### config.mk
export PLATFORM = asap7
export DESIGN_NAME = reorder_buffer
export DESIGN_NICKNAME = d
export VERILOG_FILES = /design/src/rtl/reorder_buffer.sv
export SDC_FILE = /design/constraint.sdc
export NUM_CORES = 2
export LEC_CHECK = 0
export BUFFER_PORTS_ARGS = -buffer_cell BUFx2_ASAP7_75t_R
export CAP_MARGIN = 20
export CORE_ASPECT_RATIO = 0.8
export CORE_MARGIN = 1
export CORE_UTILIZATION = 57
export CORNER = BC
export DETAILED_ROUTE_END_ITERATION = 8
export PLACE_DENSITY_LB_ADDON = 0.25
export SYNTH_ARGS = -nofsm -noshare
export SYNTH_HDL_FRONTEND = slang
export SYNTH_SLANG_ARGS = --single-unit
### constraint.sdc
# times in ps, capacitances in fF
create_clock -name clk -period 370 [get_ports clk]
set_input_delay 74 -clock clk [delete_from_list [all_inputs] [get_ports clk]]
set_output_delay 74 -clock clk [all_outputs]
set_load 5 [all_outputs]
### src/rtl/reorder_buffer.sv
// Circular reorder buffer: in-order allocation, out-of-order CDB completion, in-order registered commit.
// Optional macro ROB_BYPASS_EN forwards a same-cycle CDB result into the operand lookups.
module reorder_buffer #(
    parameter int ROB_SIZE = 16,
    parameter int ROB_LEN  = 4,
    parameter int DATA_LEN = 32,
    parameter int REG_LEN  = 5
) (
    input  logic                clk,
    input  logic                rst,
    input  logic                ena_from_dsp,
    input  logic [REG_LEN-1:0]  rd_from_dsp,
    output logic [ROB_LEN:0]    Q_to_dsp,
    output logic                full_to_dsp,
    input  logic [ROB_LEN:0]    Q1_from_dsp,
    input  logic [ROB_LEN:0]    Q2_from_dsp,
    output logic                ready1_to_dsp,
    output logic                ready2_to_dsp,
    output logic [DATA_LEN-1:0] V1_to_dsp,
    output logic [DATA_LEN-1:0] V2_to_dsp,
    input  logic                cdb_flag,
    input  logic [ROB_LEN:0]    cdb_Q,
    input  logic [DATA_LEN-1:0] cdb_V,
    input  logic                rollback_flag,
    output logic                commit_flag_to_reg,
    output logic [REG_LEN-1:0]  rd_to_reg,
    output logic [ROB_LEN:0]    Q_to_reg,
    output logic [DATA_LEN-1:0] V_to_reg
);

    localparam logic [ROB_LEN:0]   TAG_ZERO = (ROB_LEN+1)'(0);
    localparam logic [ROB_LEN:0]   TAG_ONE  = (ROB_LEN+1)'(1);
    localparam logic [ROB_LEN:0]   TAG_MAX  = (ROB_LEN+1)'(ROB_SIZE);
    localparam logic [ROB_LEN-1:0] PTR_ONE  = ROB_LEN'(1);

    logic [ROB_SIZE-1:0] busy_r;
    logic [ROB_SIZE-1:0] ready_r;
    logic [REG_LEN-1:0]  rd_r [ROB_SIZE];
    logic [DATA_LEN-1:0] v_r  [ROB_SIZE];
    logic [ROB_LEN-1:0]  head_r;
    logic [ROB_LEN-1:0]  tail_r;
    logic [ROB_LEN:0]    count_r;

    logic                alloc_s;
    logic                cdb_hit_s;
    logic                commit_s;
    logic [ROB_LEN-1:0]  cdb_idx_s;
    logic                byp1_s;
    logic                byp2_s;

    // Tag 0 means "no producer"; tags above ROB_SIZE never name an entry.
    function automatic logic tag_valid(input logic [ROB_LEN:0] tag);
        return (tag != TAG_ZERO) && (tag <= TAG_MAX);
    endfunction

    function automatic logic [ROB_LEN-1:0] tag_index(input logic [ROB_LEN:0] tag);
        logic [ROB_LEN:0] idx;
        idx = tag - TAG_ONE;
        return idx[ROB_LEN-1:0];
    endfunction

    assign Q_to_dsp    = {1'b0, tail_r} + TAG_ONE;
    assign full_to_dsp = (count_r == TAG_MAX);
    assign alloc_s     = ena_from_dsp && !full_to_dsp;
    assign cdb_idx_s   = tag_index(cdb_Q);
    assign cdb_hit_s   = cdb_flag && tag_valid(cdb_Q) && busy_r[cdb_idx_s];
    // Commit looks only at pre-edge ready, so a same-cycle CDB write to head waits a cycle.
    assign commit_s    = (count_r != TAG_ZERO) && busy_r[head_r] && ready_r[head_r];

`ifdef ROB_BYPASS_EN
    assign byp1_s = cdb_flag && tag_valid(Q1_from_dsp) && (cdb_Q == Q1_from_dsp)
                    && busy_r[tag_index(Q1_from_dsp)];
    assign byp2_s = cdb_flag && tag_valid(Q2_from_dsp) && (cdb_Q == Q2_from_dsp)
                    && busy_r[tag_index(Q2_from_dsp)];
`else
    assign byp1_s = 1'b0;
    assign byp2_s = 1'b0;
`endif

    // Operand lookup: stored result first, then the optional live CDB forward.
    always_comb begin
        ready1_to_dsp = 1'b0;
        V1_to_dsp     = {DATA_LEN{1'b0}};
        ready2_to_dsp = 1'b0;
        V2_to_dsp     = {DATA_LEN{1'b0}};
        if (tag_valid(Q1_from_dsp) && ready_r[tag_index(Q1_from_dsp)]) begin
            ready1_to_dsp = 1'b1;
            V1_to_dsp     = v_r[tag_index(Q1_from_dsp)];
        end else if (byp1_s) begin
            ready1_to_dsp = 1'b1;
            V1_to_dsp     = cdb_V;
        end else begin
            ready1_to_dsp = 1'b0;
            V1_to_dsp     = {DATA_LEN{1'b0}};
        end
        if (tag_valid(Q2_from_dsp) && ready_r[tag_index(Q2_from_dsp)]) begin
            ready2_to_dsp = 1'b1;
            V2_to_dsp     = v_r[tag_index(Q2_from_dsp)];
        end else if (byp2_s) begin
            ready2_to_dsp = 1'b1;
            V2_to_dsp     = cdb_V;
        end else begin
            ready2_to_dsp = 1'b0;
            V2_to_dsp     = {DATA_LEN{1'b0}};
        end
    end

    // Entry storage: allocate at tail, capture CDB results, retire at head.
    always_ff @(posedge clk) begin
        if (rst) begin
            busy_r  <= {ROB_SIZE{1'b0}};
            ready_r <= {ROB_SIZE{1'b0}};
            for (int i = 0; i < ROB_SIZE; i++) begin
                v_r[i] <= {DATA_LEN{1'b0}};
            end
        end else if (rollback_flag) begin
            busy_r  <= {ROB_SIZE{1'b0}};
            ready_r <= {ROB_SIZE{1'b0}};
        end else begin
            if (alloc_s) begin
                busy_r[tail_r]  <= 1'b1;
                ready_r[tail_r] <= 1'b0;
                rd_r[tail_r]    <= rd_from_dsp;
                v_r[tail_r]     <= {DATA_LEN{1'b0}};
            end
            if (cdb_hit_s) begin
                ready_r[cdb_idx_s] <= 1'b1;
                v_r[cdb_idx_s]     <= cdb_V;
            end
            if (commit_s) begin
                busy_r[head_r]  <= 1'b0;
                ready_r[head_r] <= 1'b0;
            end
        end
    end

    // Head/tail pointers and occupancy count.
    always_ff @(posedge clk) begin
        if (rst || rollback_flag) begin
            head_r  <= {ROB_LEN{1'b0}};
            tail_r  <= {ROB_LEN{1'b0}};
            count_r <= TAG_ZERO;
        end else begin
            head_r <= commit_s ? head_r + PTR_ONE : head_r;
            tail_r <= alloc_s  ? tail_r + PTR_ONE : tail_r;
            case ({alloc_s, commit_s})
                2'b10:   count_r <= count_r + TAG_ONE;
                2'b01:   count_r <= count_r - TAG_ONE;
                default: count_r <= count_r;
            endcase
        end
    end

    // Registered commit pulse and payload toward the register file.
    always_ff @(posedge clk) begin
        if (rst) begin
            commit_flag_to_reg <= 1'b0;
            rd_to_reg          <= {REG_LEN{1'b0}};
            Q_to_reg           <= TAG_ZERO;
            V_to_reg           <= {DATA_LEN{1'b0}};
        end else if (rollback_flag) begin
            commit_flag_to_reg <= 1'b0;
        end else begin
            commit_flag_to_reg <= commit_s;
            if (commit_s) begin
                rd_to_reg <= rd_r[head_r];
                Q_to_reg  <= {1'b0, head_r} + TAG_ONE;
                V_to_reg  <= v_r[head_r];
            end
        end
    end

endmodule

==> results.cfg <==
[worst_setup_path]
critPathLaunch = Q1_from_dsp[1]
cp_slowest_cell = OA21x2
critical_path_buf_inv_count = 4
slowest_delay_ps = 31
critical_path_arrival_ps = 320
path_cells = BUFx4f, OA21x2, AO21x1, AO22x2, OA21x2, AO221x1, AOI211x1, BUFx3, BUFx12f, AND2x4, BUFx6f
crit_type = in2out
rrSetupSlack_ps = 11
r2r_cells = 8
crit_top_cell = OA21x2
worstReg2RegEnd = V_to_reg[18]$_SDFFE_PP0P_
cp.required_ps = 296
r2r-start = head_r[1]$_SDFFE_PP0P_
start_kind = primary input
cp-end-kind = output port
path_max_fanout = 24
cp_top_family = compound AO/OA/AOI/OAI gates

[final_layout]
nNetsFinal = 5342
fin_util_pct = 60.16
final_cell_mix = 895 x AO21x1, 674 x DFFHQNx1, 465 x INVx1
layout_commonest_cell = AO21x1
areaGrowthSynthToFinish_pct = 4.818
drive_gt1_share_pct = 27.32
insertedDiodeCount = 0
largest_reg_flops = 512

[floorplan]
die_h_um = 31.88
initial_core_util_pct = 57.40
placementRows = 110
die_area_um2 = 1254
ios = 172
die_width_um = 39.35
core_area_um2 = 1108

[drt]
remaining_drc_errors = 0
post_drt_wl_per_cell_um = 3.764
drtPass1Iterations = 6
vias = 55500
m3WireLength_um = 9527
final_antenna_net_count = 0
routed_wl_um = 21020
wl_m2_um = 6420
via_per_inst = 9.940
drt_iter0_markers = 1619
wl_m4_um = 4178

[worst_hold_path]
hp-class = in2reg
hp-start = cdb_V[8]
holdPathStages = 2
min_to = v_r[15][8]$_SDFFCE_PN0P_

[sta]
hold_violations = 0
fmax_mhz = 2538
fin_ws_ps = -23.97
drv_slew = 0
hold_ws_ps = 28.81
finalCriticalPeriod_ps = 394.0
setup_viol = 66
max_slew_margin_pct = 7.624
rsz0062_at_grt = true
skew_ps = 8.423
worstMarginPinSlew_ps = 295.6
period_share_pct = 106.5

[synth]
synthAdderAreaFrac_pct = 0.06418
synthFlopType = DFFHQNx1
synthXorXnorAreaFrac_pct = 0.5570
synth_cells = 5363
synth_comb_area_leader = compound AO/OA/AOI/OAI gates
synth.yosys.seq_area_share_pct = 31.17
syn_area_um2 = 636.1
async_flop_share_pct = 0
synth_compound_area_share_pct = 37.10
synthSimpleGateAreaFrac_pct = 21.17
synth-seq-cells = 680
synth.distinct_cells = 42
ys_warn_count = 1
syn_avg_cell_area_um2 = 0.1186
synth_fp_nets = 5422

[clock_network]
clk-insertion-delay-late_ps = 77
path_clk_slew_ps = 16
cts_hold_buffers = 0
cts_made_buffers = 37
cts_buffer_depth = 3
clock-sinks = 680
h-tree-depth = 2
cts-root-buf = BUFx8
cts_tree = done

[global_routing]
first_global_vias = 45380
gr-usage-all-layers_pct = 19.09
grt_max_degree = 133
grt_pass1_wl_um = 29060
overflow = 0

[placed_design]
io_buffers = 171
post-dp-hpwl_um = 12880
gp_congestion = 0.6124

[status]
violations = negative setup slack
status = complete, but fails checks

[power_and_ir_drop]
p_per_area_nw_per_um2 = 8814
p_leak_uw = 0.4500
vdd_ir_drop_max_mv = 7.151

[flow_run]
cap_violations = 0
layout make-up:
type	count	area [um^2]
sequential	680	198.4
tap	276	8.048
clock inverter	7	0.6124
clock buffer	56	14.36
multi-input combinational	3661	376.6
fill	5931	441.5
timing repair buffer	433	48.06
inverter	470	20.65
what timing repair did:
item | 4_1_cts | 5_1_grt
cloned | 3 | 2
pin swaps | 2 | 5
setup buffers | 10 | 1
endpoints found under the setup margin | 66 | 66
gates resized for setup | 194 | 16
per-layer routing:
metal	part of all wire [%]	global-route usage [%]	vias up
M7	0.076	0.1297	-
M1	-	-	18930
M3	45	37.41	6281
M5	3.8	4.371	50
M4	20	7.179	734
M2	31	44.04	29500
M6	0.37	0.3957	4
cells in the mapped netlist, types with 34 or more instances:
cell / instances / area [um^2]
AND2x2: 99 / 8.661
AND3x1: 380 / 33.24
AO21x1: 896 / 78.38
AO21x2: 34 / 3.470
AO221x1: 66 / 9.623
AO22x1: 329 / 43.17
AO32x1: 68 / 7.932
BUFx2: 489 / 35.65
BUFx3: 49 / 4.287
DFFHQNx1: 680 / 198.3
INVx1: 470 / 20.56
NAND2x1: 317 / 27.73
NOR2x1: 172 / 15.05
NOR3x1: 161 / 25.82
OA211x2: 334 / 38.96
OA21x2: 418 / 42.66
OAI21x1: 74 / 8.631
OR3x1: 227 / 19.86
metrics by stage:
| step | power (uW) | setup WS [ps] | cell area, um^2 | cells | TNS (ps) |
|---|---|---|---|---|---|
| 3_3_place_gp | 3788 | -18.70 | 643.7 | 5506 | -261.4 |
| 2_1_floorplan | 3610 | 2.304 | 636.1 | 5363 | 0 |
| 3_5_place_dp | 3793 | -24.02 | 643.7 | 5506 | -386.9 |
| 4_1_cts | 5837 | -24.44 | 665.5 | 5581 | -1183 |
| 6_report | 5877 | -23.97 | 666.7 | 5583 | -1094 |
| 5_1_grt | 5942 | -31.39 | 666.7 | 5583 | -1661 |
worst max path at each step:
| stage | endpoint | slack [ps] | depth (start not counted) |
|---|---|---|---|
| after floorplan | count_r[3]$_SDFFE_PP0P_ | 2 | 15 |
| after global placement | V1_to_dsp[15] | -19 | 10 |
| after detailed placement | V1_to_dsp[15] | -24 | 10 |
| after CTS | V2_to_dsp[4] | -24 | 11 |
| after global routing | V2_to_dsp[19] | -31 | 11 |
| final | V1_to_dsp[10] | -24 | 11 |
power by group:
group	internal (uW)	switching [uW]
combinational	425	509
clock	1090	1040
sequential	2800	18.9
total	4310	1560
cells by family (layout without fill, tap and decap cells):
kind of cell,Yosys count,in the layout
adders and majority gates,2,2
and+or+nand+nor,1396,1396
AOI/OAI and AO/OA,2241,2241
DFF,680,680
buffers and inverters,1022,966
xor gates and xnor gates,22,22
Note: power is estimated with default switching activity, not from simulation.
